This design was run with modified .lib files in place of the original ASAP7 PDK's. Gate delays, capacitances and power were changed (see the excerpt below), so these are not the results of the original ASAP7. The PDK's .lef, .gds and wire RC files are unchanged.

===== src/rtl/seg7_pkg.sv =====
// seg7_pkg
// Shared definitions for the six-digit seven-segment scanner:
//   - 5-bit display code constants (blank, dash, letters)
//   - logical (active-high, {g,f,e,d,c,b,a}) segment patterns
//   - slot index enumeration and a slot-to-one-hot helper
package seg7_pkg;

   // Display codes beyond the 0..F hex range
   localparam logic [4:0] CODE_BLANK = 5'h10;
   localparam logic [4:0] CODE_DASH  = 5'h11;
   localparam logic [4:0] CODE_A     = 5'h14;
   localparam logic [4:0] CODE_J     = 5'h16;
   localparam logic [4:0] CODE_U     = 5'h17;
   localparam logic [4:0] CODE_M     = 5'h18;
   localparam logic [4:0] CODE_P     = 5'h19;
   localparam logic [4:0] CODE_S     = 5'h1A;
   localparam logic [4:0] CODE_V     = 5'h1B;
   localparam logic [4:0] CODE_E     = 5'h1D;

   // Logical segment patterns, bit order {g,f,e,d,c,b,a}
   localparam logic [6:0] PAT_HEX_0 = 7'h3F;
   localparam logic [6:0] PAT_HEX_1 = 7'h06;
   localparam logic [6:0] PAT_HEX_2 = 7'h5B;
   localparam logic [6:0] PAT_HEX_3 = 7'h4F;
   localparam logic [6:0] PAT_HEX_4 = 7'h66;
   localparam logic [6:0] PAT_HEX_5 = 7'h6D;
   localparam logic [6:0] PAT_HEX_6 = 7'h7D;
   localparam logic [6:0] PAT_HEX_7 = 7'h07;
   localparam logic [6:0] PAT_HEX_8 = 7'h7F;
   localparam logic [6:0] PAT_HEX_9 = 7'h6F;
   localparam logic [6:0] PAT_HEX_A = 7'h77;
   localparam logic [6:0] PAT_HEX_B = 7'h7C;
   localparam logic [6:0] PAT_HEX_C = 7'h39;
   localparam logic [6:0] PAT_HEX_D = 7'h5E;
   localparam logic [6:0] PAT_HEX_E = 7'h79;
   localparam logic [6:0] PAT_HEX_F = 7'h71;
   localparam logic [6:0] PAT_BLANK = 7'h00;
   localparam logic [6:0] PAT_DASH  = 7'h40;
   localparam logic [6:0] PAT_LTR_A = 7'h77;
   localparam logic [6:0] PAT_LTR_J = 7'h1E;
   localparam logic [6:0] PAT_LTR_U = 7'h3E;
   localparam logic [6:0] PAT_LTR_M = 7'h37;
   localparam logic [6:0] PAT_LTR_P = 7'h73;
   localparam logic [6:0] PAT_LTR_S = 7'h6D;
   localparam logic [6:0] PAT_LTR_V = 7'h1C;
   localparam logic [6:0] PAT_LTR_E = 7'h79;

   // Digit slot index; slot k is driven by input IN(k+1)
   typedef enum logic [2:0] {
      SLOT0 = 3'd0,
      SLOT1 = 3'd1,
      SLOT2 = 3'd2,
      SLOT3 = 3'd3,
      SLOT4 = 3'd4,
      SLOT5 = 3'd5
   } slot_e;

   // One-hot digit enable (logical, active-high) for a slot
   function automatic logic [5:0] slot_onehot(input slot_e slot);
      logic [5:0] oh;
      case (slot)
         SLOT0:   oh = 6'b000001;
         SLOT1:   oh = 6'b000010;
         SLOT2:   oh = 6'b000100;
         SLOT3:   oh = 6'b001000;
         SLOT4:   oh = 6'b010000;
         SLOT5:   oh = 6'b100000;
         default: oh = 6'b000000;
      endcase
      return oh;
   endfunction

endpackage


===== src/rtl/seg7_decode.sv =====
// seg7_decode
// Combinational display-code decoder.
// Ports:
//   code    in  5  display code (0..F hex, blank, dash, letters)
//   pattern out 7  logical active-high segments {g,f,e,d,c,b,a};
//                  unknown codes decode to blank
module seg7_decode
   import seg7_pkg::*;
(
   input  logic [4:0] code,
   output logic [6:0] pattern
);

   // Code-to-pattern lookup
   always_comb begin
      pattern = PAT_BLANK;
      case (code)
         5'h00:      pattern = PAT_HEX_0;
         5'h01:      pattern = PAT_HEX_1;
         5'h02:      pattern = PAT_HEX_2;
         5'h03:      pattern = PAT_HEX_3;
         5'h04:      pattern = PAT_HEX_4;
         5'h05:      pattern = PAT_HEX_5;
         5'h06:      pattern = PAT_HEX_6;
         5'h07:      pattern = PAT_HEX_7;
         5'h08:      pattern = PAT_HEX_8;
         5'h09:      pattern = PAT_HEX_9;
         5'h0A:      pattern = PAT_HEX_A;
         5'h0B:      pattern = PAT_HEX_B;
         5'h0C:      pattern = PAT_HEX_C;
         5'h0D:      pattern = PAT_HEX_D;
         5'h0E:      pattern = PAT_HEX_E;
         5'h0F:      pattern = PAT_HEX_F;
         CODE_BLANK: pattern = PAT_BLANK;
         CODE_DASH:  pattern = PAT_DASH;
         CODE_A:     pattern = PAT_LTR_A;
         CODE_J:     pattern = PAT_LTR_J;
         CODE_U:     pattern = PAT_LTR_U;
         CODE_M:     pattern = PAT_LTR_M;
         CODE_P:     pattern = PAT_LTR_P;
         CODE_S:     pattern = PAT_LTR_S;
         CODE_V:     pattern = PAT_LTR_V;
         CODE_E:     pattern = PAT_LTR_E;
         default:    pattern = PAT_BLANK;
      endcase
   end

endmodule


===== src/rtl/seven_seg_scanner.sv =====
// seven_seg_scanner
// Time-multiplexed driver for a six-digit seven-segment display.
// Each slot is held REFRESH_DIV cycles; the first GUARD cycles of a slot
// keep all digits dark to avoid ghosting. New codes are staged in a
// pending bank and only copied to the active bank at the frame boundary,
// so a frame never mixes old and new codes.
// Ports:
//   CLK        in  1  clock, rising edge
//   RST_N      in  1  asynchronous active-low reset
//   IN1..IN6   in  5  display codes, INk drives slot k-1
//   UPDATE     in  1  load strobe for IN1..IN6
//   BLANK      in  1  force all digits off
//   SEG        out 7  registered segment drive {g,f,e,d,c,b,a}
//   DIGIT      out 6  registered one-hot digit enables, bit k = slot k
//   FRAME_DONE out 1  one-cycle pulse after slot 5 ends
module seven_seg_scanner
   import seg7_pkg::*;
#(
   parameter int REFRESH_DIV = 50000,
   parameter int GUARD       = 2,
   parameter int SEG_ACT_LOW = 1,
   parameter int DIG_ACT_LOW = 1
)(
   input  logic       CLK,
   input  logic       RST_N,
   input  logic [4:0] IN1,
   input  logic [4:0] IN2,
   input  logic [4:0] IN3,
   input  logic [4:0] IN4,
   input  logic [4:0] IN5,
   input  logic [4:0] IN6,
   input  logic       UPDATE,
   input  logic       BLANK,
   output logic [6:0] SEG,
   output logic [5:0] DIGIT,
   output logic       FRAME_DONE
);

   localparam int            PW         = (REFRESH_DIV > 1) ? $clog2(REFRESH_DIV) : 1;
   localparam logic [PW-1:0] PRESC_LAST = PW'(REFRESH_DIV - 1);
   // Inactive levels double as XOR masks for polarity inversion
   localparam logic [6:0]    SEG_OFF    = (SEG_ACT_LOW != 0) ? 7'h7F : 7'h00;
   localparam logic [5:0]    DIG_OFF    = (DIG_ACT_LOW != 0) ? 6'h3F : 6'h00;

   logic [PW-1:0]   presc_r;
   slot_e           slot_r;
   slot_e           slot_nxt_s;
   logic            presc_wrap_s;
   logic            frame_end_s;
   logic [5:0][4:0] in_bank_s;
   logic [5:0][4:0] pend_r;
   logic [5:0][4:0] act_r;
   logic            pend_flag_r;
   logic [4:0]      act_code_s;
   logic [6:0]      pattern_s;
   logic            guard_ok_s;
   logic            lit_s;
   logic [6:0]      seg_log_s;
   logic [5:0]      dig_log_s;

   assign in_bank_s    = {IN6, IN5, IN4, IN3, IN2, IN1};
   assign presc_wrap_s = (presc_r == PRESC_LAST);
   assign frame_end_s  = presc_wrap_s && (slot_r == SLOT5);

   // With no guard the comparison would be trivially true, so elide it
   generate
      if (GUARD == 0) begin : g_no_guard
         assign guard_ok_s = 1'b1;
      end else begin : g_guard
         assign guard_ok_s = (presc_r >= PW'(GUARD));
      end
   endgenerate

   // Prescaler: counts cycles within the current slot
   always_ff @(posedge CLK or negedge RST_N) begin
      if (!RST_N) begin
         presc_r <= '0;
      end else if (presc_wrap_s) begin
         presc_r <= '0;
      end else begin
         presc_r <= presc_r + PW'(1);
      end
   end

   // Slot index state register
   always_ff @(posedge CLK or negedge RST_N) begin
      if (!RST_N) begin
         slot_r <= SLOT0;
      end else begin
         slot_r <= slot_nxt_s;
      end
   end

   // Slot index next state: advance on each prescaler wrap
   always_comb begin
      slot_nxt_s = slot_r;
      if (presc_wrap_s) begin
         case (slot_r)
            SLOT0:   slot_nxt_s = SLOT1;
            SLOT1:   slot_nxt_s = SLOT2;
            SLOT2:   slot_nxt_s = SLOT3;
            SLOT3:   slot_nxt_s = SLOT4;
            SLOT4:   slot_nxt_s = SLOT5;
            SLOT5:   slot_nxt_s = SLOT0;
            default: slot_nxt_s = SLOT0;
         endcase
      end else begin
         slot_nxt_s = slot_r;
      end
   end

   // Pending/active code banks; an UPDATE on the frame edge bypasses pending
   always_ff @(posedge CLK or negedge RST_N) begin
      if (!RST_N) begin
         pend_r      <= {6{CODE_BLANK}};
         act_r       <= {6{CODE_BLANK}};
         pend_flag_r <= 1'b0;
      end else if (frame_end_s) begin
         if (UPDATE) begin
            act_r <= in_bank_s;
         end else if (pend_flag_r) begin
            act_r <= pend_r;
         end else begin
            act_r <= act_r;
         end
         pend_flag_r <= 1'b0;
      end else if (UPDATE) begin
         pend_r      <= in_bank_s;
         pend_flag_r <= 1'b1;
      end else begin
         pend_flag_r <= pend_flag_r;
      end
   end

   // Select the active code for the slot being displayed
   always_comb begin
      act_code_s = CODE_BLANK;
      case (slot_r)
         SLOT0:   act_code_s = act_r[0];
         SLOT1:   act_code_s = act_r[1];
         SLOT2:   act_code_s = act_r[2];
         SLOT3:   act_code_s = act_r[3];
         SLOT4:   act_code_s = act_r[4];
         SLOT5:   act_code_s = act_r[5];
         default: act_code_s = CODE_BLANK;
      endcase
   end

   seg7_decode u_decode (
      .code    (act_code_s),
      .pattern (pattern_s)
   );

   // Logical (active-high) drive; segments go dark whenever the digit is off
   always_comb begin
      seg_log_s = PAT_BLANK;
      dig_log_s = 6'b000000;
      lit_s     = guard_ok_s && !BLANK && (pattern_s != PAT_BLANK);
      if (lit_s) begin
         seg_log_s = pattern_s;
         dig_log_s = slot_onehot(slot_r);
      end else begin
         seg_log_s = PAT_BLANK;
         dig_log_s = 6'b000000;
      end
   end

   // Output registers; polarity is applied only here
   always_ff @(posedge CLK or negedge RST_N) begin
      if (!RST_N) begin
         SEG        <= SEG_OFF;
         DIGIT      <= DIG_OFF;
         FRAME_DONE <= 1'b0;
      end else begin
         SEG        <= seg_log_s ^ SEG_OFF;
         DIGIT      <= dig_log_s ^ DIG_OFF;
         FRAME_DONE <= frame_end_s;
      end
   end

endmodule


===== config.mk =====
export PLATFORM = asap7
export DESIGN_NAME = seven_seg_scanner
export DESIGN_NICKNAME = d
export VERILOG_FILES = /design/src/rtl/seg7_pkg.sv /design/src/rtl/seg7_decode.sv /design/src/rtl/seven_seg_scanner.sv
export SDC_FILE = /design/constraint.sdc
export NUM_CORES = 1
export LEC_CHECK = 0
export BC_NLDM_LIB_FILES = /design/modified/asap7sc7p5t_AO_RVT_FF_nldm_211120.lib /design/modified/asap7sc7p5t_INVBUF_RVT_FF_nldm_220122.lib /design/modified/asap7sc7p5t_OA_RVT_FF_nldm_211120.lib /design/modified/asap7sc7p5t_SIMPLE_RVT_FF_nldm_211120.lib /design/modified/asap7sc7p5t_SEQ_RVT_FF_nldm_220123.lib
export BUFFER_PORTS_ARGS = -buffer_cell BUFx4_ASAP7_75t_R
export CORE_MARGIN = 1
export CORE_UTILIZATION = 60
export CORNER = BC
export CTS_BUF_LIST = BUFx8_ASAP7_75t_R
export CTS_CLUSTER_SIZE = 8
export DETAILED_ROUTE_END_ITERATION = 8
export PLACE_DENSITY = 0.88
export SKIP_LAST_GASP = 1
export SLEW_MARGIN = 15
export SYNTH_ARGS = -nofsm -noshare
export SYNTH_HDL_FRONTEND = slang
export SYNTH_SLANG_ARGS = --single-unit
export TNS_END_PERCENT = 50

===== constraint.sdc =====
# times in ps, capacitances in fF
create_clock -name CLK -period 730 [get_ports CLK]
set_clock_uncertainty 15 [all_clocks]
set_input_delay 146 -clock CLK [delete_from_list [all_inputs] [get_ports CLK]]
set_output_delay 146 -clock CLK [all_outputs]
set_load 1 [all_outputs]

===== asap7_excerpts/config.mk =====
# Excerpt of asap7/config.mk
# The design's config.mk overrides what is set with ?=.
export DONT_USE_CELLS          = *x1p*_ASAP7* *xp*_ASAP7*
export DONT_USE_CELLS          += SDF* ICG*
export MIN_ROUTING_LAYER       ?= M2
export MIN_CLK_ROUTING_LAYER   ?= M4
export MAX_ROUTING_LAYER       ?= M7

===== asap7_excerpts/tech.lef =====
# Excerpt of asap7/lef/asap7_tech_1x_201209.lef
LAYER M2
  TYPE ROUTING ;
  DIRECTION HORIZONTAL ;
  WIDTH 0.018 ;
  PITCH 0.045 0.036 ;
END M2
LAYER M3
  TYPE ROUTING ;
  DIRECTION VERTICAL ;
  PITCH 0.036 ;
  WIDTH 0.018 ;
END M3
LAYER M4
  TYPE ROUTING ;
  DIRECTION HORIZONTAL ;
  PITCH 0.048 ;
  WIDTH 0.024 ;
END M4
LAYER M5
  TYPE ROUTING ;
  DIRECTION VERTICAL ;
  PITCH 0.048 ;
  WIDTH 0.024 ;
END M5
LAYER M6
  TYPE ROUTING ;
  DIRECTION HORIZONTAL ;
  PITCH 0.064 ;
  WIDTH 0.032 ;
END M6
LAYER M7
  TYPE ROUTING ;
  DIRECTION VERTICAL ;
  PITCH 0.064 ;
  WIDTH 0.032 ;
  TYPE ROUTING ;
  DIRECTION VERTICAL ;
END M7
# Excerpt of asap7/lef/asap7sc7p5t_28_R_1x_220121a.lef
SITE asap7sc7p5t
  CLASS CORE ;
  SIZE 0.054 BY 0.270 ;
END asap7sc7p5t

===== asap7_excerpts/setRC.tcl =====
# Excerpt of asap7/setRC.tcl
# Resistance in kohm and capacitance in fF, per um of wire. Final timing uses extracted values instead.
set_layer_rc -layer M2 -resistance 4.62311E-02 -capacitance 1.84542E-01
set_layer_rc -layer M3 -resistance 3.63251E-02 -capacitance 1.53955E-01
set_layer_rc -layer M4 -resistance 2.03083E-02 -capacitance 1.89434E-01
set_layer_rc -layer M5 -resistance 1.93005E-02 -capacitance 1.71593E-01
set_layer_rc -layer M6 -resistance 1.18619E-02 -capacitance 1.76146E-01
set_layer_rc -layer M7 -resistance 1.25311E-02 -capacitance 1.47030E-01
set_wire_rc -signal -resistance 3.23151E-02 -capacitance 1.73323E-01
set_wire_rc -clock -resistance 5.13971E-02 -capacitance 1.44549E-01

===== asap7_excerpts/modified/cells.lib =====
/* modified .lib (not the original values) */
/* An excerpt, not the whole library; the values are the modified ones that the flow read. It holds,
   for a selection of cell families, the type with the most instances after synthesis of the first
   run. It also covers part of the worst setup path after layout of the first run. Delay tables are
   given for some arcs of that path, cut to the rows and columns near its slews and loads. Where
   several tables fit an arc's edges, the slowest sets its delay; tables that set no delay on this
   path are left out. The other tables are samples, cut to their first index points. Units and
   nominal conditions, the same in each file, are given once. Everything else is left out. */
/* /design/modified/asap7sc7p5t_AO_RVT_FF_nldm_211120.lib (modified) */
library (asap7sc7p5t_AO_RVT_FF_nldm_211120) {
  delay_model : table_lookup;
  capacitive_load_unit (1,ff);
  leakage_power_unit : "1pW";
  time_unit : "1ps";
  voltage_unit : "1V";
  nom_voltage : 0.77;
  lu_table_template (delay_template_7x7_x1) {
    variable_1 : input_net_transition;
    variable_2 : total_output_net_capacitance;
  }
  power_lut_template (power_template_7x7_x1) {
    variable_1 : input_transition_time;
    variable_2 : total_output_net_capacitance;
  }
  cell (AO21x1_ASAP7_75t_R) {
    area : 0.08748;
    leakage_power () {
      value : 171.412;
    }
    pin (Y) {
      direction : output;
      function : "(A1 * A2) + (B)";
      max_capacitance : 46.08;
      timing () {
        related_pin : "A1";
        timing_sense : positive_unate;
        timing_type : combinational;
        cell_rise (delay_template_7x7_x1) {
          index_1 ("5, 10");
          index_2 ("0.72, 1.44, 2.88");
          values ( \
            "20.5502, 24.3413, 31.1316", \
            "22.0134, 25.8107, 32.5921" \
          );
        }
      }
      internal_power () {
        related_pin : "B";
        when : "(!A1 * !A2)";
        rise_power (power_template_7x7_x1) {
          index_1 ("5, 10, 20");
          index_2 ("0.72, 1.44, 2.88");
          values ( \
            "0.0984048, 0.103034, 0.107049", \
            "0.0936798, 0.0974892, 0.101645", \
            "0.0909132, 0.0943663, 0.0987547" \
          );
        }
      }
    }
    pin (A1) {
      direction : input;
      capacitance : 0.638608;
    }
    pin (A2) {
      direction : input;
      capacitance : 0.653198;
    }
    pin (B) {
      direction : input;
      capacitance : 0.653497;
    }
  }
}
/* /design/modified/asap7sc7p5t_INVBUF_RVT_FF_nldm_220122.lib (modified) */
library (asap7sc7p5t_INVBUF_RVT_FF_nldm_211120) {
  lu_table_template (delay_template_7x7_x1) {
    variable_1 : input_net_transition;
    variable_2 : total_output_net_capacitance;
  }
  cell (BUFx2_ASAP7_75t_R) {
    area : 0.0729;
    leakage_power () {
      value : 188.744;
    }
    pin (Y) {
      direction : output;
      function : "A";
      max_capacitance : 92.16;
      timing () {
        related_pin : "A";
        timing_sense : positive_unate;
        timing_type : combinational;
        cell_rise (delay_template_7x7_x1) {
          index_1 ("5, 10");
          index_2 ("1.44, 2.88, 5.76");
          values ( \
            "19.3778, 22.8702, 29.0628", \
            "21.7063, 25.1897, 31.3861" \
          );
        }
      }
    }
    pin (A) {
      direction : input;
      capacitance : 0.703991;
    }
  }
  cell (INVx1_ASAP7_75t_R) {
    area : 0.04374;
    leakage_power () {
      value : 77.9527;
    }
    pin (Y) {
      direction : output;
      function : "!A";
      max_capacitance : 46.08;
      timing () {
        related_pin : "A";
        timing_sense : negative_unate;
        timing_type : combinational;
        cell_fall (delay_template_7x7_x1) {
          index_1 ("20, 40");
          index_2 ("0.72, 1.44, 2.88, 5.76");
          values ( \
            "7.51581, 10.2618, 14.5025, 21.4617", \
            "9.44453, 13.1469, 18.8812, 27.5224" \
          );
        }
      }
    }
    pin (A) {
      direction : input;
      capacitance : 0.820459;
    }
  }
}
/* /design/modified/asap7sc7p5t_OA_RVT_FF_nldm_211120.lib (modified) */
library (asap7sc7p5t_OA_RVT_FF_nldm_211120) {
  lu_table_template (delay_template_7x7_x1) {
    variable_1 : input_net_transition;
    variable_2 : total_output_net_capacitance;
  }
  cell (OA21x2_ASAP7_75t_R) {
    area : 0.10206;
    leakage_power () {
      value : 170.486;
    }
    pin (Y) {
      direction : output;
      function : "(A1 * B) + (A2 * B)";
      max_capacitance : 92.16;
      timing () {
        related_pin : "B";
        timing_sense : positive_unate;
        timing_type : combinational;
        when : "(A1 * !A2)";
        cell_rise (delay_template_7x7_x1) {
          index_1 ("20, 40");
          index_2 ("1.44, 2.88");
          values ( \
            "25.747, 29.2091", \
            "29.5297, 33.0821" \
          );
        }
      }
    }
    pin (A1) {
      direction : input;
      capacitance : 0.661642;
    }
    pin (A2) {
      direction : input;
      capacitance : 0.693884;
    }
    pin (B) {
      direction : input;
      capacitance : 0.680863;
    }
  }
}
/* /design/modified/asap7sc7p5t_SIMPLE_RVT_FF_nldm_211120.lib (modified) */
library (asap7sc7p5t_SIMPLE_RVT_FF_nldm_250407) {
  lu_table_template (delay_template_7x7) {
    variable_1 : input_net_transition;
    variable_2 : total_output_net_capacitance;
  }
  power_lut_template (power_template_7x7) {
    variable_1 : input_transition_time;
    variable_2 : total_output_net_capacitance;
  }
  cell (AND2x2_ASAP7_75t_R) {
    area : 0.08748;
    cell_leakage_power : 208.368;
    leakage_power () {
      value : 208.368;
    }
    pin (Y) {
      direction : output;
      function : "(A * B)";
      max_capacitance : 92.16;
    }
    pin (A) {
      direction : input;
      capacitance : 0.548561;
    }
    pin (B) {
      direction : input;
      capacitance : 0.559701;
    }
  }
  cell (AND4x1_ASAP7_75t_R) {
    area : 0.10206;
    pin (Y) {
      direction : output;
      function : "(A * B * C * D)";
      max_capacitance : 46.08;
      timing () {
        related_pin : "A";
        timing_sense : positive_unate;
        timing_type : combinational;
        cell_rise (delay_template_7x7) {
          index_1 ("40, 80");
          index_2 ("0.72, 1.44");
          values ( \
            "43.3045, 48.0724", \
            "52.353, 57.0463" \
          );
        }
      }
    }
    pin (A) {
      direction : input;
      capacitance : 0.637862;
    }
    pin (B) {
      direction : input;
      capacitance : 0.595443;
    }
    pin (C) {
      direction : input;
      capacitance : 0.593748;
    }
    pin (D) {
      direction : input;
      capacitance : 0.611154;
    }
  }
  cell (MAJx2_ASAP7_75t_R) {
    area : 0.13122;
    cell_leakage_power : 319.043;
    leakage_power () {
      value : 319.043;
    }
    pin (Y) {
      direction : output;
      function : "(A * B) + (A * C) + (B * C)";
      max_capacitance : 92.16;
      timing () {
        related_pin : "A";
        timing_sense : positive_unate;
        timing_type : combinational;
        cell_rise (delay_template_7x7) {
          index_1 ("5, 10");
          index_2 ("1.44, 2.88");
          values ( \
            "22.4394, 25.911", \
            "24.3896, 27.8559" \
          );
        }
      }
    }
    pin (A) {
      direction : input;
      capacitance : 0.613883;
    }
    pin (B) {
      direction : input;
      capacitance : 1.16315;
    }
    pin (C) {
      direction : input;
      capacitance : 1.00167;
    }
  }
  cell (NAND2x1_ASAP7_75t_R) {
    area : 0.08748;
    cell_leakage_power : 168.683;
    leakage_power () {
      value : 168.683;
    }
    pin (Y) {
      direction : output;
      function : "(!A) + (!B)";
      max_capacitance : 46.08;
      timing () {
        related_pin : "B";
        timing_sense : negative_unate;
        timing_type : combinational;
        cell_rise (delay_template_7x7) {
          index_1 ("80, 160, 320");
          index_2 ("0.72, 1.44, 2.88");
          values ( \
            "19.3446, 24.4534, 32.5253", \
            "27.4039, 33.9767, 44.7265", \
            "40.4408, 49.14, 63.1001" \
          );
        }
      }
    }
    pin (A) {
      direction : input;
      capacitance : 1.15451;
    }
    pin (B) {
      direction : input;
      capacitance : 1.15619;
    }
  }
  cell (NOR2x1_ASAP7_75t_R) {
    area : 0.08748;
    cell_leakage_power : 89.9109;
    leakage_power () {
      value : 89.9109;
    }
    pin (Y) {
      direction : output;
      function : "(!A * !B)";
      max_capacitance : 46.08;
      timing () {
        related_pin : "A";
        timing_sense : negative_unate;
        timing_type : combinational;
        cell_rise (delay_template_7x7) {
          index_1 ("5, 10, 20");
          index_2 ("0.72, 1.44");
          values ( \
            "8.44325, 10.794", \
            "9.95984, 12.3856", \
            "11.9137, 14.8059" \
          );
        }
      }
      internal_power () {
        related_pin : "B";
        rise_power (power_template_7x7) {
          index_1 ("5, 10");
          index_2 ("0.72, 1.44, 2.88");
          values ( \
            "0.442911, 0.453146, 0.461379", \
            "0.43153, 0.440019, 0.451205" \
          );
        }
      }
    }
    pin (A) {
      direction : input;
      capacitance : 0.91513;
    }
    pin (B) {
      direction : input;
      capacitance : 0.92752;
    }
  }
  cell (OR3x1_ASAP7_75t_R) {
    area : 0.08748;
    cell_leakage_power : 141.245;
    leakage_power () {
      value : 141.245;
    }
    pin (Y) {
      direction : output;
      function : "(A) + (B) + (C)";
      max_capacitance : 46.08;
      timing () {
        related_pin : "A";
        timing_sense : positive_unate;
        timing_type : combinational;
        cell_fall (delay_template_7x7) {
          index_1 ("5, 10, 20, 40");
          index_2 ("5.76, 11.52");
          values ( \
            "58.2867, 83.0332", \
            "60.5179, 85.2687", \
            "65.6757, 90.4314", \
            "74.3642, 99.2579" \
          );
        }
      }
    }
    pin (A) {
      direction : input;
      capacitance : 0.692917;
    }
    pin (B) {
      direction : input;
      capacitance : 0.649978;
    }
    pin (C) {
      direction : input;
      capacitance : 0.685044;
    }
  }
  cell (TIEHIx1_ASAP7_75t_R) {
    area : 0.04374;
    cell_leakage_power : 1.15889;
    leakage_power () {
      value : 1.15889;
    }
    pin (H) {
      direction : output;
      function : "1";
    }
  }
  cell (XOR2x2_ASAP7_75t_R) {
    area : 0.16038;
    cell_leakage_power : 317.017;
    leakage_power () {
      value : 317.017;
    }
    pin (Y) {
      direction : output;
      function : "(A * !B) + (!A * B)";
      max_capacitance : 92.16;
      timing () {
        related_pin : "A";
        timing_sense : non_unate;
        timing_type : combinational;
        cell_rise (delay_template_7x7) {
          index_1 ("5, 10");
          index_2 ("1.44, 2.88");
          values ( \
            "41.7782, 46.4539", \
            "44.432, 49.1152" \
          );
        }
      }
    }
    pin (A) {
      direction : input;
      capacitance : 1.21491;
    }
    pin (B) {
      direction : input;
      capacitance : 1.31972;
    }
  }
}
/* /design/modified/asap7sc7p5t_SEQ_RVT_FF_nldm_220123.lib (modified) */
library (asap7sc7p5t_SEQ_RVT_FF_nldm_220123) {
  lu_table_template (delay_template_7x7) {
    variable_1 : input_net_transition;
    variable_2 : total_output_net_capacitance;
  }
  power_lut_template (passive_power_template_7x1) {
    variable_1 : input_transition_time;
  }
  cell (DFFASRHQNx1_ASAP7_75t_R) {
    area : 0.37908;
    leakage_power () {
      value : 360.368;
    }
    pin (QN) {
      direction : output;
      function : "IQN";
      max_capacitance : 46.08;
      timing () {
        related_pin : "CLK";
        timing_sense : non_unate;
        timing_type : rising_edge;
        cell_rise (delay_template_7x7) {
          index_1 ("5, 10, 20");
          index_2 ("1.44, 2.88, 5.76");
          values ( \
            "69.6184, 79.6453, 96.2914", \
            "72.2417, 82.2734, 98.9162", \
            "76.8998, 86.9307, 103.579" \
          );
        }
      }
    }
    pin (CLK) {
      direction : input;
      capacitance : 0.493089;
      internal_power () {
        when : "(!D * !RESETN * !SETN * !QN)";
        rise_power (passive_power_template_7x1) {
          index_1 ("5, 10, 20");
          values ( \
            "0.36795, 0.362626, 0.357469" \
          );
        }
      }
    }
    pin (D) {
      direction : input;
      capacitance : 0.61096;
    }
    pin (RESETN) {
      direction : input;
      capacitance : 0.786851;
    }
    pin (SETN) {
      direction : input;
      capacitance : 1.14117;
    }
    ff (IQN,IQNN) {
      clear : "!SETN";
      clocked_on : "CLK";
      next_state : "!D";
      preset : "!RESETN";
    }
  }
}

Results with the modified .lib:
---- Yosys cells after proc, flatten, opt, wreduce, memory -nomap -nowiden ----
Memory sizes are Yosys's and may differ from the RTL's.
Index checks and enable logic that the tools add are counted.
storage, ports and cells
  bits in registers ....................... 94
  bits of input ports ..................... 34
  output and inout port bits .............. 14
  latch bits .............................. 0
  word-level logic and storage cells ...... 50
  memories kept ........................... 1
  bits in writable memories ............... 0
  memory bits (read-only) ................. 224
memory list
  memory            depth  bits a word  rd ports  clocked after Yosys merged registers in  wr ports  line               source
  (name not given)  32     7            1         0                                        0         seg7_decode.sv:17  case (code)
operators by class
  multipliers ............................. 0
  divide/modulo/power cells ............... 0
  muxes and demuxes ....................... 10
  equal/unequal tests ..................... 6
  order comparisons ....................... 1
  reductions and logical operators ........ 10
  $add $sub $neg .......................... 1
  shift operators ......................... 0
  bitwise operators ....................... 3
operators by type and width
  operator                                                                count
  30-bit two-way mux                                                      2
  6-bit case mux with 6 select lines                                      1
  5-bit case mux with 6 select lines                                      1
  16-bit by 1-bit adder with 16-bit output, second input constant         1
  16-bit equality test, second input constant                             1
  16-bit by 2-bit >= comparator with 1-bit output, second input constant  1
  16-bit two-way mux                                                      1
  3-bit case mux with 5 select lines                                      1
  7-bit two-way mux                                                       1
  7-bit NOT                                                               1
  7-bit nonzero test                                                      1
  3-bit by 2-bit equality test with 1-bit output, second input constant   2
  3-bit equality test, second input constant                              2
  6-bit two-way mux                                                       1
  6-bit NOT                                                               1
  2-bit AND reduction                                                     2
  2-bit nonzero test                                                      2
  3-bit by 1-bit equality test with 1-bit output, second input constant   1
  1-bit logical AND                                                       3
  3-bit zero test                                                         1
  1-bit two-way mux                                                       2
  1-bit zero test                                                         1
  1-bit NOT                                                               1

---- Depth between registers and ports, before layout ----
Gate-level depths: netlist of the first run.
An unclocked memory read counts as a cell.
  depth after elaboration ................. 7
  gate-level depth with buffers ........... 9
  depth with buffers taken out ............ 7

---- Modules after synthesis ----
From an unflattened synthesis of the first run, not the netlist that was laid out.
unflattened totals
  cells, all modules ...................... 498
  area total of the unflattened synthesis .. 76.632 µm²
modules (own cells, without submodules)
  module             area each (µm²)  instances  cells an instance  sequential area each (µm²)
  seven_seg_scanner  69.561           1          428                35.634
  seg7_decode        7.071            1          70                 0.000

---- Worst setup path before layout of the first run ----
Ideal clock, no wire load.
  kind .................................... flip-flop to flip-flop
  from .................................... register presc_r[1]
  to ...................................... register presc_r[15]
  path slack .............................. 220.7 ps
  arrival ................................. 482.6 ps
  required time ........................... 703.3 ps
  buffers on the path ..................... 0
  setup time .............................. 11.7 ps
  clock period less this slack ............ 509.3 ps
  cell stages (with the launch flop) ...... 8
  path through ............................ DFFASRHQNx1 OR4x2 OR5x1 OR4x2 OR2x6 OR3x2 OA211x2 AO21x1
between the ends
  longest elaborated chain between the ends .. 2
  elaborated cells on any way between the ends .. 3
  classes of those cells .................. 1 x add/sub; 1 x eq/ne; 1 x mux
ends and longest elaborated chain
  item                                                                                     line                                              source
  start, declared                                                                          seven_seg_scanner.sv:45                           logic [PW-1:0] presc_r;
  start signal, assigned                                                                   seven_seg_scanner.sv:81                           presc_r <= presc_r + PW'(1);
  16-bit by 1-bit adder with 16-bit output / 16-bit equality test (equally long branches)  seven_seg_scanner.sv:81, seven_seg_scanner.sv:62
  16-bit two-way mux (*)                                                                   seven_seg_scanner.sv:78                           end else if (presc_wrap_s) begin
Mark *: on every way between the ends. The rest lies on a longest branch, timed or not.
A chain may end at the register's enable or synchronous reset.

---- Worst setup path after layout of the first run ----
  from .................................... register presc_r[5]
  to ...................................... register act_r[17] in the netlist's numbering
between the ends
  longest elaborated chain between the ends .. 3
ends and longest elaborated chain
  item                           line                      source
  16-bit equality test           seven_seg_scanner.sv:62   assign presc_wrap_s = (presc_r == PRESC_LAST);
  1-bit logical AND              seven_seg_scanner.sv:63   assign frame_end_s = presc_wrap_s && (slot_r == SLOT5);
  2-bit AND reduction (no line)  --
  end signal, assigned           seven_seg_scanner.sv:116  act_r <= {6{CODE_BLANK}};
  end signal, assigned           seven_seg_scanner.sv:120  act_r <= in_bank_s;
  end signal, assigned           seven_seg_scanner.sv:122  act_r <= pend_r;
  end, declared                  seven_seg_scanner.sv:52   logic [5:0][4:0] act_r;
Every way passes these cells.

---- Use of the excerpt's cells after synthesis of the first run ----
cells by type
  library cell      count  area of all instances (µm²)
  DFFASRHQNx1       94     35.634
  AO21x1            75     6.561
  NOR2x1            69     6.036
  NAND2x1           53     4.636
  OA21x2            34     3.470
  BUFx2             34     2.479
  INVx1             25     1.094
  AND2x2            23     2.012
  OR3x1             13     1.137
  AND4x1            8      0.816
  XOR2x2            7      1.123
  MAJx2             2      0.262
  TIEHIx1           1      0.044
  other types (28)  75     9.185
  total             513    74.489

---- Cell delays on the worst setup path of the routed design of the first run ----
With extracted wires. A load is pins plus wire; the timer also models wire resistance, so a delay can differ from the table's value at that load.
start of the path
  kind .................................... flip-flop to flip-flop
  clock arrival at the launching flip-flop .. 66.5 ps
arc by arc
  library cell  timing arc  transitions  input wire delay (ps)  input transition (ps)  fanout  load (fF)  arc delay (ps)
  DFFASRHQNx1   CLK->QN     rise->rise   0.0                    19.6                   5       4.97       98.5
  AND4x1        A->Y        rise->rise   0.6                    70.2                   1       0.70       50.0
  AND4x1        D->Y        rise->rise   0.1                    17.9                   2       1.68       43.4
  INVx1         A->Y        rise->fall   0.2                    27.6                   2       1.54       11.7
  OR3x1         A->Y        fall->fall   0.1                    14.4                   11      9.02       76.1
  OR3x4         B->Y        fall->fall   1.6                    92.9                   60      60.54      155.8
  NAND2x1       B->Y        fall->rise   27.6                   193.7                  1       1.10       33.8
  OA21x2        B->Y        rise->rise   0.2                    37.4                   1       0.81       27.5
end of the path
  arrival ................................. 593.5 ps
  required time ........................... 759.7 ps
  path slack .............................. 166.2 ps

Results with the modified .lib:
==> impl_metrics.sql, run 1 <==
INSERT INTO impl_metrics (metric_group, metric, value, unit) VALUES
('power', 'power.density', '4180', 'nW/µm²'),
('logic_synthesis', 'synth.top_cells.by_count', 'DFFASRHQNx1 (94), AO21x1 (75), NOR2x1 (69), NAND2x1 (53)', ''),
('finish', 'area_occupied_by_multi_input_gates', '35.3', 'µm²'),
('cts', 'tritoncts_clock_tree', 'built', ''),
('drt', 'detailedRoute.firstPassIterationCount', '4', ''),
('logic_synthesis', 'yosys_warnings', '1', ''),
('global_routing', 'grtUsageTotal', '9.03', '%'),
('drt', 'detail_route.wl_per_cell', '1.75', 'µm'),
('logic_synthesis', 'synthSimpleGateAreaFrac', '24.6', '%'),
('placement', 'buffer_ports.inserted', '47', ''),
('timing', 'slew_violations', '0', ''),
('setup_path', 'worst_path_most_repeated_cell', 'AND4x1', ''),
('timing', 'fin_ws', '166', 'ps'),
('cts', 'clock-root-buffer', 'BUFx8', ''),
('logic_synthesis', 'post_synth_inst_count', '513', ''),
('cts', 'ctsLongestPathBuffers', '2', ''),
('run_status', 'result_of_the_run', 'complete, no violations', ''),
('timing', 'max-slew-margin-rel', '35.1', '%'),
('finish', 'final_antenna_diode_count', '0', ''),
('logic_synthesis', 'syn_area_per_cell', '0.145', 'µm²'),
('cts', 'hold_fix_buffers_cts', '0', ''),
('placement', 'post-dp-hpwl', '894', 'µm'),
('cts', 'clkSlewWorstSetupHoldPaths', '20', 'ps'),
('setup_path', 'critPathKind', 'reg2reg', ''),
('global_routing', 'grt_pass1_wl', '2.10', 'mm'),
('logic_synthesis', 'yosys.cell_count.top_type', 'DFFASRHQNx1', ''),
('finish', 'area_growth_syn_to_layout', '15.0', '%'),
('floorplanning', 'num_rows', '40', ''),
('drt', 'route.final.wire_length', '1.26', 'mm'),
('logic_synthesis', 'ys_types', '41', ''),
('cts', 'inserted_clock_buffers', '9', ''),
('power', 'power.ir.vdd_worst', '0.00272', 'V'),
('logic_synthesis', 'post_synthesis_register_bit_count', '94', ''),
('logic_synthesis', 'synth.largest_area_cell', 'DFFASRHQNx1', ''),
('timing', 'final_hold_viol_count', '0', ''),
('floorplanning', 'initial_core_util', '62.3', '%'),
('setup_path', 'worst_path_dominant_cell_family', 'simple AND/OR/NAND/NOR gates', ''),
('global_routing', 'grt_remaining_overflow', '0', ''),
('finish', 'fillCellCount', '600', ''),
('setup_path', 'timing.critical_path.to_type', 'flip-flop', ''),
('timing', 'fmax', '1770', 'MHz'),
('setup_path', 'wp_buf_inv', '1', ''),
('finish', 'layout-drive-gt1-share', '24.7', '%'),
('timing', 'final_min_period_over_clock_period', '77.2', '%'),
('setup_path', 'critical_path.cell_chain', 'AND4x1, AND4x1, INVx1, OR3x1, OR3x4, NAND2x1, OA21x2', ''),
('logic_synthesis', 'synthesis.area', '74.5', 'µm²'),
('cts', 'cts.repair.resized', '0', ''),
('floorplanning', 'floorplan.core_area', '120', 'µm²'),
('logic_synthesis', 'asyncSetResetFlopFracSynth', '100', '%'),
('timing', 'final-setup-viol-count', '0', ''),
('logic_synthesis', 'synth_largest_type_area_fraction', '47.8', '%'),
('setup_path', 'timing.critical_path.slowest_stage_cell', 'OR3x4', ''),
('floorplanning', 'die_h', '13.1', 'µm'),
('placement', 'finalWeightedCongestion', '0.571', ''),
('timing', 'slew_worst_pin', '208', 'ps'),
('drt', 'detail_route.vias_per_cell', '7.06', ''),
('logic_synthesis', 'synth_top_flop_cell', 'DFFASRHQNx1', ''),
('setup_path', 'timing.critical_path.arrival', '594', 'ps'),
('global_routing', 'via_count_of_the_first_global_routing_pass', '4615', ''),
('setup_path', 'worstPathRequired', '760', 'ps'),
('cts', 'tritoncts_num_sinks', '94', ''),
('setup_path', 'cpPeakStageDelay', '156', 'ps'),
('cts', 'cts_setup_buffers', '0', ''),
('timing', 'rsz0062_at_grt', 'no', ''),
('logic_synthesis', 'largest_family_of_logic_cells_by_synthesized_area', 'simple AND/OR/NAND/NOR gates', ''),
('global_routing', 'grt_max_degree', '63', ''),
('finish', 'num-nets-final', '668', ''),
('floorplanning', 'num_io_pins', '48', ''),
('drt', 'ant_nets', '0', ''),
('logic_synthesis', 'seq_area_frac_synth', '47.8', '%'),
('cts', 'cts_max_level', '3', '');
-- stage by stage --
| step | util, % | total power [W] | hold slack, ps | instances | cell area [µm²] |
|---|---|---|---|---|---|
| after floorplan | - | 0.000238 | 57.9 | 606 | 78.6 |
| after global routing | 71.7 | 0.000369 | 65.3 | 719 | 85.7 |
| final | 71.7 | 0.000358 | 62.6 | 719 | 85.7 |
| after CTS | 71.7 | 0.000360 | 62.7 | 719 | 85.7 |
| after detailed placement | 69.9 | 0.000254 | 61.9 | 703 | 83.6 |
| after global placement | 69.9 | 0.000253 | 61.1 | 703 | 83.6 |
-- tightest hold or removal path, delay by kind of cell (launching register included) --
| family | cells | cell delay [ps] |
|---|---|---|
| compound gates | 1 | 17 |
| simple gates | 1 | 9 |
| flops | 1 | 76 |
-- final cells by class --
cell class | count | share of cell area [%]
Sequential cell | 94 | 41.6
Multi-Input combinational cell | 359 | 41.2
Timing Repair Buffer | 51 | 6.01
Tie cell | 94 | 4.80
Tap cell | 80 | 2.72
Clock buffer | 10 | 2.04
Inverter | 25 | 1.28
Clock inverter | 6 | 0.391
-- metal layers --
| layer | up-vias | wire length (µm) | track usage (%) |
|---|---|---|---|
| M2 | 2781 | 456 | 21.3 |
| M7 | - | 0 | 0 |
| M6 | 0 | 0 | 0 |
| M5 | 0 | 38 | 3.19 |
| M1 | 1898 | - | - |
| M3 | 359 | 636 | 17.8 |
| M4 | 37 | 126 | 2.21 |
-- final timing paths --
check,startpoint,endpoint,slack (ps),cells after the start
max,presc_r[5],act_r[17],166,7
min,act_r[5],act_r[5],63,2
max reg2reg,presc_r[5],act_r[17],166,7
min reg2reg,act_r[5],act_r[5],63,2
max in group asynchronous,RST_N,act_r[9],428,2
min in group asynchronous,RST_N,pend_r[22],76,1
-- cell usage in the layout, fill, tap and decap left out, types with 3 or more instances in the layout --
cell type	instances
OAI21x1	8
AO32x1	3
OR3x1	12
OR2x2	4
NAND2x1	53
OR5x1	3
AOI21x1	3
AND3x1	12
AND4x1	8
TIEHIx1	94
BUFx8	10
OA211x2	7
AND2x2	23
NOR2x1	69
DFFASRHQNx1	94
BUFx4	47
INVx1	28
OR4x1	5
AO21x1	75
AO221x1	5
OR4x2	3
XOR2x2	7
OA21x2	34
BUFx3	4
-- sequential cells by signal (all words and copies together), names as in the netlist --
name,cells
slot_r,3
act_r,30
pend_flag_r,1
DIGIT,6
presc_r,16
pend_r,30
FRAME_DONE,1
SEG,7
-- kinds of logic after synthesis --
group | count (synthesis)
AO/OA/AOI/OAI | 148
XOR/XNOR | 8
adder cells (fa/ha/maj) | 2
buffers and inverters | 59
flip-flops | 94
other | 1
AND/OR/NAND/NOR | 201
-- power by group --
part,total [W],switching (W),internal [W]
Clock,0.000109,0.0000665,0.0000420
Combinational,0.0000628,0.0000358,0.0000269
Sequential,0.000187,0.00000900,0.000178
Note: power is estimated with default switching activity, not from simulation.
==> run 2: changes to the inputs <==
--- a/config.mk
+++ b/config.mk
@@ -5,15 +5,16 @@
 export SDC_FILE = /design/constraint.sdc
 export NUM_CORES = 1
 export LEC_CHECK = 0
+export ABC_AREA = 1
 export BC_NLDM_LIB_FILES = /design/modified/asap7sc7p5t_AO_RVT_FF_nldm_211120.lib /design/modified/asap7sc7p5t_INVBUF_RVT_FF_nldm_220122.lib /design/modified/asap7sc7p5t_OA_RVT_FF_nldm_211120.lib /design/modified/asap7sc7p5t_SIMPLE_RVT_FF_nldm_211120.lib /design/modified/asap7sc7p5t_SEQ_RVT_FF_nldm_220123.lib
 export BUFFER_PORTS_ARGS = -buffer_cell BUFx4_ASAP7_75t_R
 export CORE_MARGIN = 1
-export CORE_UTILIZATION = 60
+export CORE_UTILIZATION = 56
 export CORNER = BC
 export CTS_BUF_LIST = BUFx8_ASAP7_75t_R
 export CTS_CLUSTER_SIZE = 8
 export DETAILED_ROUTE_END_ITERATION = 8
-export PLACE_DENSITY = 0.88
+export PLACE_DENSITY = 0.86
 export SKIP_LAST_GASP = 1
 export SLEW_MARGIN = 15
 export SYNTH_ARGS = -nofsm -noshare
==> constraint.sdc (replaced) <==
# times in ps, capacitances in fF
create_clock -name CLK -period 500 [get_ports CLK]
set_clock_uncertainty 15 [all_clocks]
set_input_delay 100 -clock CLK [delete_from_list [all_inputs] [get_ports CLK]]
set_output_delay 100 -clock CLK [all_outputs]
set_load 1 [all_outputs]
Results with the modified .lib:
==> run 2 against run 1 <==
Against the previous run:
- final area is 7.6% higher
- via count is 1.2% lower
- non-clock buffer count is 9 higher
- utilization is 4.5 points lower
- sequential power is 38% higher
- die area is 12% higher
- setup slack worse by 140 ps
- largest power group unchanged
- total power is 30% higher
==> impl_metrics.sql, run 2 <==
INSERT INTO impl_metrics (metric_group, metric, value, unit) VALUES
('run_status', 'result_of_the_run', 'complete, no violations', ''),
('drt', 'm4_wirelength', '115', 'µm'),
('timing', 'slew_violations', '0', ''),
('logic_synthesis', 'ys_top_cells_by_area', 'DFFASRHQNx1 (45%), NOR2x1 (15%), AO21x1 (10%)', ''),
('cts', 'cts_max_level', '3', ''),
('placement', 'buffer_ports.inserted', '47', ''),
('cts', 'tritoncts_num_sinks', '94', ''),
('timing', 'timing.setup.tns', '0', 'ps'),
('cts', 'clkSlewWorstSetupHoldPaths', '20', 'ps'),
('global_routing', 'grtUsageTotal', '8.74', '%'),
('timing', 'max-slew-margin-rel', '32.4', '%'),
('logic_synthesis', 'synth.top_cells.by_count', 'NOR2x1 (137), AO21x1 (94), DFFASRHQNx1 (94), NAND2x1 (59), INVx1 (55)', ''),
('power', 'power.ir.vdd_worst', '0.00204', 'V'),
('power', 'power.density', '5060', 'nW/µm²'),
('timing', 'rsz0062_at_grt', 'no', ''),
('global_routing', 'via_count_of_the_first_global_routing_pass', '4658', ''),
('drt', 'wl_m3', '696', 'µm'),
('finish', 'final-seq-area', '35.6', 'µm²'),
('setup_path', 'critPathKind', 'reg2reg', ''),
('drt', 'detail_route.wl_per_cell', '1.67', 'µm'),
('timing', 'fmax', '2110', 'MHz'),
('cts', 'hold_fix_buffers_cts', '0', ''),
('setup_path', 'timing.critical_path.arrival', '518', 'ps'),
('drt', 'wl_m2', '472', 'µm'),
('finish', 'final_common_cell', 'NOR2x1', ''),
('drt', 'ant_nets', '0', ''),
('logic_synthesis', 'post_synthesis_register_bit_count', '94', ''),
('hold_path', 'worst_hold_path_type', 'in2async', ''),
('setup_path', 'reg2reg_from', 'slot_r[1]', ''),
('global_routing', 'grt_pass1_wl', '2.21', 'mm'),
('setup_path', 'cp-start-kind', 'flip-flop', ''),
('logic_synthesis', 'synth_top_flop_cell', 'DFFASRHQNx1', ''),
('logic_synthesis', 'yosys_warnings', '1', ''),
('floorplanning', 'initial_core_util', '57.7', '%'),
('timing', 'final-setup-viol-count', '0', ''),
('finish', 'reg_top3', 'act_r: 30 flops, pend_r: 30 flops, presc_r: 16 flops', ''),
('floorplanning', 'num_io_pins', '48', ''),
('placement', 'placed_cell_area', '89.5', 'µm²'),
('timing', 'final_hold_viol_count', '0', ''),
('setup_path', 'reg2reg_to', 'SEG[3]', ''),
('cts', 'ctsLongestPathBuffers', '2', ''),
('logic_synthesis', 'seq_area_frac_synth', '45.0', '%'),
('finish', 'fillCellCount', '696', ''),
('timing', 'slew_worst_pin', '216', 'ps'),
('placement', 'finalWeightedCongestion', '0.614', ''),
('finish', 'area_growth_syn_to_layout', '16.4', '%'),
('setup_path', 'timing.critical_path.to_type', 'flip-flop', ''),
('finish', 'final_antenna_diode_count', '0', ''),
('cts', 'tritoncts_clock_tree', 'built', ''),
('flow_run', 'cap_viol_max_count', '0', ''),
('floorplanning', 'floorplan.core_area', '137', 'µm²'),
('drt', 'dr.first_iter.drc_count', '95', ''),
('setup_path', 'worst_reg_to_reg_cells', '13', ''),
('drt', 'dr_total_vias', '5012', ''),
('cts', 'cts.repair.resized', '0', ''),
('finish', 'layout-drive-gt1-share', '15.7', '%'),
('setup_path', 'worstPathMaxFanout', '12', ''),
('finish', 'area_occupied_by_multi_input_gates', '39.0', 'µm²'),
('logic_synthesis', 'post_synth_inst_count', '561', ''),
('drt', 'route.final.wire_length', '1.32', 'mm'),
('timing', 'timing.hold.ws', '35.7', 'ps'),
('floorplanning', 'num_rows', '43', ''),
('finish', 'num-nets-final', '736', ''),
('global_routing', 'grt_max_degree', '61', ''),
('finish', 'layout.cell_area.non_filler', '92.2', 'µm²'),
('drt', 'drt_drc_violations_left', '0', ''),
('drt', 'detail_route.vias_per_cell', '6.33', ''),
('drt', 'detailedRoute.firstPassIterationCount', '3', ''),
('cts', 'clock-root-buffer', 'BUFx8', ''),
('global_routing', 'grt_remaining_overflow', '0', ''),
('cts', 'inserted_clock_buffers', '9', ''),
('logic_synthesis', 'synth_largest_type_area_fraction', '45.0', '%'),
('logic_synthesis', 'synthesis.area', '79.2', 'µm²'),
('timing', 'final.min_clock_period', '475', 'ps'),
('setup_path', 'worstPathRequired', '543', 'ps'),
('floorplanning', 'overall_die_area', '193', 'µm²'),
('floorplanning', 'die_h', '13.9', 'µm'),
('logic_synthesis', 'yosys.cell_count.top_type', 'NOR2x1', ''),
('setup_path', 'crit_end', 'SEG[3]', ''),
('logic_synthesis', 'syn_area_per_cell', '0.141', 'µm²'),
('logic_synthesis', 'asyncSetResetFlopFracSynth', '100', '%'),
('floorplanning', 'die_x', '13.9', 'µm'),
('logic_synthesis', 'synth.largest_area_cell', 'DFFASRHQNx1', ''),
('setup_path', 'worst_reg2reg_setup_slack', '25', 'ps'),
('logic_synthesis', 'ys_types', '28', ''),
('timing', 'final_min_period_over_clock_period', '94.9', '%'),
('placement', 'post-dp-hpwl', '1.00', 'mm'),
('setup_path', 'worst_setup_path_startpoint', 'slot_r[1]', ''),
('cts', 'cts_setup_buffers', '0', ''),
('finish', 'commonest_cells_after_routing_fill_and_taps_aside', 'NOR2x1 (136), DFFASRHQNx1 (94), TIEHIx1 (94), AO21x1 (94), NAND2x1 (59)', ''),
('power', 'static-leakage-power', '102', 'nW'),
('cts', 'clock_latency_of_the_later_clocked_register_in_the_worst_skew_pair', '68', 'ps');
-- run 2: cell types whose count changed after synthesis, sizes merged, moves of 7 or more --
cell / delta
BUF: -11
AO21: +19
AND2: -19
NOR2: +73
NAND3: +18
INV: +33
OA211: -7
NAND2: +14
NOR3: +14
OR3: -15
OA21: -30
-- run 2: cell type report --
cell class	instances	share of cell area (%)
clock buffers	10	1.90
multi-input cells	385	42.3
clock inverters	5	0.332
inverters	58	2.86
tie cells	94	4.46
well taps	86	2.72
repair buffers	60	6.76
flip-flops and latches	94	38.7
-- run 2: layer usage --
layer  up-vias  track usage (%)  part of all wire [%]
M7           -                0                     0
M6           0                0                     0
M5           0             3.02                   2.7
M4          31             2.48                   8.7
M3         262             18.1                    53
M2        2757             19.2                    36
M1        1962                -                     -
-- run 2: where the power goes --
group	switching [W]	total (W)	internal [W]
registers	0.00000655	0.000258	0.000251
clock network	0.0000979	0.000159	0.0000611
logic	0.0000308	0.0000499	0.0000190
total	0.000135	0.000467	0.000331
-- run 2: logic make-up after synthesis --
kind of cell / Yosys count / share of synthesized area (%)
xor gates and xnor gates: 9 / 1.82
other: 1 / 0.0552
DFF: 94 / 45.0
and+or+nand+nor: 263 / 33.9
buffers and inverters: 81 / 5.78
AOI/OAI and AO/OA: 113 / 13.4
-- run 2: critical path, stage by stage (launching register included) --
cell and delay (ps):
DFFASRHQNx1 96, BUFx6f 42, INVx5 10, NAND3x1 20
NOR2x1 17, NOR2x1 14, NAND3x1 56, INVx1 59
NAND3x1 29, OAI21x1 20, OAI21x1 24, NAND2x2 14
NAND3x2 31, NAND2x1 10
-- run 2: worst min-delay path by stage --
stage / cells after the start / from / end
final: 1 / RST_N / act_r[11]
after global routing: 1 / RST_N / act_r[11]
after CTS: 1 / RST_N / act_r[11]
after detailed placement: 0 / presc_r[0] / presc_r[0]
after global placement: 0 / presc_r[0] / presc_r[0]
after floorplan: 0 / RST_N / DIGIT[0]
-- run 2: metrics by stage --
stage	total power (W)	utilization [%]	instances	worst slack [ps]
2_1_floorplan	0.000297	-	654	88.2
3_3_place_gp	0.000313	65.2	772	29.9
3_5_place_dp	0.000314	65.2	772	11.2
4_1_cts	0.000468	66.7	787	5.64
5_1_grt	0.000480	67.1	792	10.7
6_report	0.000467	67.1	792	25.4
==> run 3: changes to the inputs <==
--- a/config.mk
+++ b/config.mk
@@ -8,6 +8,8 @@
 export ABC_AREA = 1
 export BC_NLDM_LIB_FILES = /design/modified/asap7sc7p5t_AO_RVT_FF_nldm_211120.lib /design/modified/asap7sc7p5t_INVBUF_RVT_FF_nldm_220122.lib /design/modified/asap7sc7p5t_OA_RVT_FF_nldm_211120.lib /design/modified/asap7sc7p5t_SIMPLE_RVT_FF_nldm_211120.lib /design/modified/asap7sc7p5t_SEQ_RVT_FF_nldm_220123.lib
 export BUFFER_PORTS_ARGS = -buffer_cell BUFx4_ASAP7_75t_R
+export CAP_MARGIN = 40
+export CORE_ASPECT_RATIO = 1.4
 export CORE_MARGIN = 1
 export CORE_UTILIZATION = 56
 export CORNER = BC
Results with the modified .lib:
==> run 3 against run 2 <==
Against the previous run:
- largest power group unchanged
- clock-buffer cell count grew 1
- critical path depth is the same
- sequential power is essentially flat
- wire length shrank 2.0%
- non-clock buffer count is the same
- critical endpoint is now SEG[4]
- global-route usage shrank 0.30 points
- clock power grew 6%
- critical path type unchanged
- largest cell class unchanged
- highest routed layer unchanged
- worst hold slack gained 6.1 ps
- die area grew 0.34%
- first-iteration DRC count grew 110%
==> impl_metrics.sql, run 3 (synthesized netlist as in run 2, its figures left out) <==
INSERT INTO impl_metrics (metric_group, metric, value, unit) VALUES
('run_status', 'result_of_the_run', 'complete, no violations', ''),
('setup_path', 'worstPathMaxFanout', '12', ''),
('drt', 'wl_m3', '716', 'µm'),
('timing', 'max-slew-margin-rel', '49.1', '%'),
('setup_path', 'crit_end', 'SEG[4]', ''),
('global_routing', 'grt_pass1_wl', '2.19', 'mm'),
('cts', 'cts.repair.resized', '0', ''),
('setup_path', 'worstPathRequired', '544', 'ps'),
('setup_path', 'timing.critical_path.to_type', 'flip-flop', ''),
('setup_path', 'cpPeakStageDelay', '98', 'ps'),
('setup_path', 'critical_path.cell_chain', 'BUFx3, INVx5, NAND3x1, NOR2x1, NOR2x1, NAND3x1, INVx1, NAND3x1, OAI21x1, OAI21x1, NAND2x2, NAND3x2, NAND2x1', ''),
('drt', 'wl_m2', '452', 'µm'),
('finish', 'final_cells', '809', ''),
('floorplanning', 'die_x', '12.0', 'µm'),
('power', 'power.ir.vdd_worst', '0.00171', 'V'),
('drt', 'detailedRoute.firstPassIterationCount', '4', ''),
('timing', 'final.min_clock_period', '483', 'ps'),
('cts', 'cts_max_level', '3', ''),
('power', 'power.density', '5120', 'nW/µm²'),
('drt', 'route.final.wire_length', '1.29', 'mm'),
('finish', 'fillCellCount', '700', ''),
('timing', 'final_min_period_over_clock_period', '96.7', '%'),
('flow_run', 'cap_viol_max_count', '0', ''),
('timing', 'rsz0062_at_grt', 'no', ''),
('timing', 'fmax', '2070', 'MHz'),
('setup_path', 'timing.critical_path.arrival', '527', 'ps'),
('setup_path', 'worst_setup_path_startpoint', 'slot_r[1]', ''),
('setup_path', 'timing.critical_path.slowest_stage_cell', 'DFFASRHQNx1', ''),
('hold_path', 'worst_hold_path_type', 'in2async', ''),
('drt', 'ant_nets', '0', ''),
('floorplanning', 'floorplan.core_area', '138', 'µm²'),
('placement', 'buffer_ports.inserted', '47', ''),
('power', 'static-leakage-power', '103', 'nW'),
('floorplanning', 'initial_core_util', '57.6', '%'),
('finish', 'commonest_cells_after_routing_fill_and_taps_aside', 'NOR2x1 (136), DFFASRHQNx1 (94), TIEHIx1 (94), AO21x1 (94), NAND2x1 (59)', ''),
('timing', 'final_hold_viol_count', '0', ''),
('placement', 'post-dp-hpwl', '986', 'µm'),
('finish', 'area_growth_syn_to_layout', '17.6', '%'),
('finish', 'final_antenna_diode_count', '0', ''),
('setup_path', 'critPathKind', 'reg2reg', ''),
('floorplanning', 'num_rows', '51', ''),
('cts', 'clock_latency_of_the_later_clocked_register_in_the_worst_skew_pair', '68', 'ps'),
('finish', 'reg_top3', 'act_r: 30 flops, pend_r: 30 flops, presc_r: 16 flops', ''),
('timing', 'slew_worst_pin', '163', 'ps'),
('drt', 'drt_drc_violations_left', '0', ''),
('drt', 'top_layer', 'M5', ''),
('setup_path', 'worst_path_most_repeated_cell', 'NAND3x1', ''),
('drt', 'detail_route.wl_per_cell', '1.60', 'µm'),
('timing', 'slew_violations', '0', ''),
('global_routing', 'grtUsageTotal', '8.43', '%'),
('global_routing', 'grt_max_degree', '61', ''),
('drt', 'm4_wirelength', '92', 'µm'),
('timing', 'timing.hold.ws', '41.8', 'ps'),
('cts', 'clock-root-buffer', 'BUFx8', ''),
('drt', 'detail_route.vias_per_cell', '6.12', ''),
('finish', 'num-nets-final', '736', ''),
('setup_path', 'worst_reg2reg_setup_slack', '17', 'ps'),
('finish', 'final_common_cell', 'NOR2x1', ''),
('setup_path', 'cp-start-kind', 'flip-flop', ''),
('global_routing', 'via_count_of_the_first_global_routing_pass', '4762', ''),
('finish', 'layout-drive-gt1-share', '16.0', '%'),
('cts', 'tritoncts_clock_tree', 'built', ''),
('global_routing', 'grt_remaining_overflow', '0', ''),
('timing', 'timing.setup.tns', '0', 'ps'),
('setup_path', 'reg2reg_from', 'slot_r[1]', ''),
('setup_path', 'worst_reg_to_reg_cells', '13', ''),
('floorplanning', 'num_io_pins', '48', ''),
('floorplanning', 'die_h', '16.1', 'µm'),
('drt', 'dr.first_iter.drc_count', '196', ''),
('setup_path', 'reg2reg_to', 'SEG[4]', ''),
('cts', 'inserted_clock_buffers', '9', ''),
('drt', 'dr_total_vias', '4952', ''),
('timing', 'final-setup-viol-count', '0', ''),
('cts', 'tritoncts_num_sinks', '94', ''),
('cts', 'ctsLongestPathBuffers', '2', ''),
('placement', 'finalWeightedCongestion', '0.539', ''),
('floorplanning', 'overall_die_area', '194', 'µm²'),
('cts', 'clkSlewWorstSetupHoldPaths', '21', 'ps'),
('placement', 'placed_cells_incl_taps', '790', '');
==> run 3: cell count changes in the layout (fill, tap and decap cells not counted), sizes merged <==
cell	delta
BUF	+1
==> run 3: power breakdown <==
group | switching [W] | internal, W | total (W)
Sequential | 0.00000658 | 0.000251 | 0.000257
Clock | 0.000101 | 0.0000677 | 0.000169
Combinational | 0.0000311 | 0.0000192 | 0.0000505
Total | 0.000139 | 0.000338 | 0.000477
==> run 3: metrics by stage <==
stage               util, %  area (µm²)  setup WS (ps)  total power (W)
finish                 67.7        93.1           16.5         0.000477
global route           67.7        93.1           1.51         0.000491
CTS                    67.3        92.5           18.0         0.000478
detailed placement     65.6        90.3           23.8         0.000315
global placement       65.6        90.3           37.4         0.000314
floorplan                 -        83.3           88.2         0.000297
==> run 3: critical path, delay by kind of cell, from the launching register on <==
kind            cells  cell delay, ps
buf+inv             3             123
simple gates        8             190
flops               1              98
compound gates      2              41
==> run 3: area by class of cell <==
cell class	instances	area [µm²]	area share [%]
clock buffers	11	1.92	2.07
flip-flops and latches	94	35.6	38.3
repair buffers	60	6.52	7.00
well taps	102	2.97	3.19
tie cells	94	4.11	4.41
multi-input cells	385	39.0	41.9
inverters	58	2.64	2.83
clock inverters	5	0.350	0.376
==> run 3: repair_timing <==
| item | CTS | global route |
|---|---|---|
| endpoints found under the setup margin | 0 | 3 |
| setup buffers | 0 | 2 |
| hold buffers | 0 | 0 |
==> run 3: worst min-delay path by stage <==
stage          slack [ps]          to  cells after the start       start
2_1_floorplan          41    DIGIT[0]                      0       RST_N
3_3_place_gp           59  presc_r[0]                      0  presc_r[0]
3_5_place_dp           60  presc_r[0]                      0  presc_r[0]
4_1_cts                38    act_r[0]                      1       RST_N
5_1_grt                40   pend_r[1]                      1       RST_N
6_report               42   pend_r[1]                      1       RST_N
==> run 3: layer usage <==
layer  GRT usage (%)  vias to the layer above
M1                 -                     1963
M2              17.7                     2743
M3              18.5                      218
M4              2.42                       28
M5              2.33                        0
M6                 0                        0
M7                 0                        -
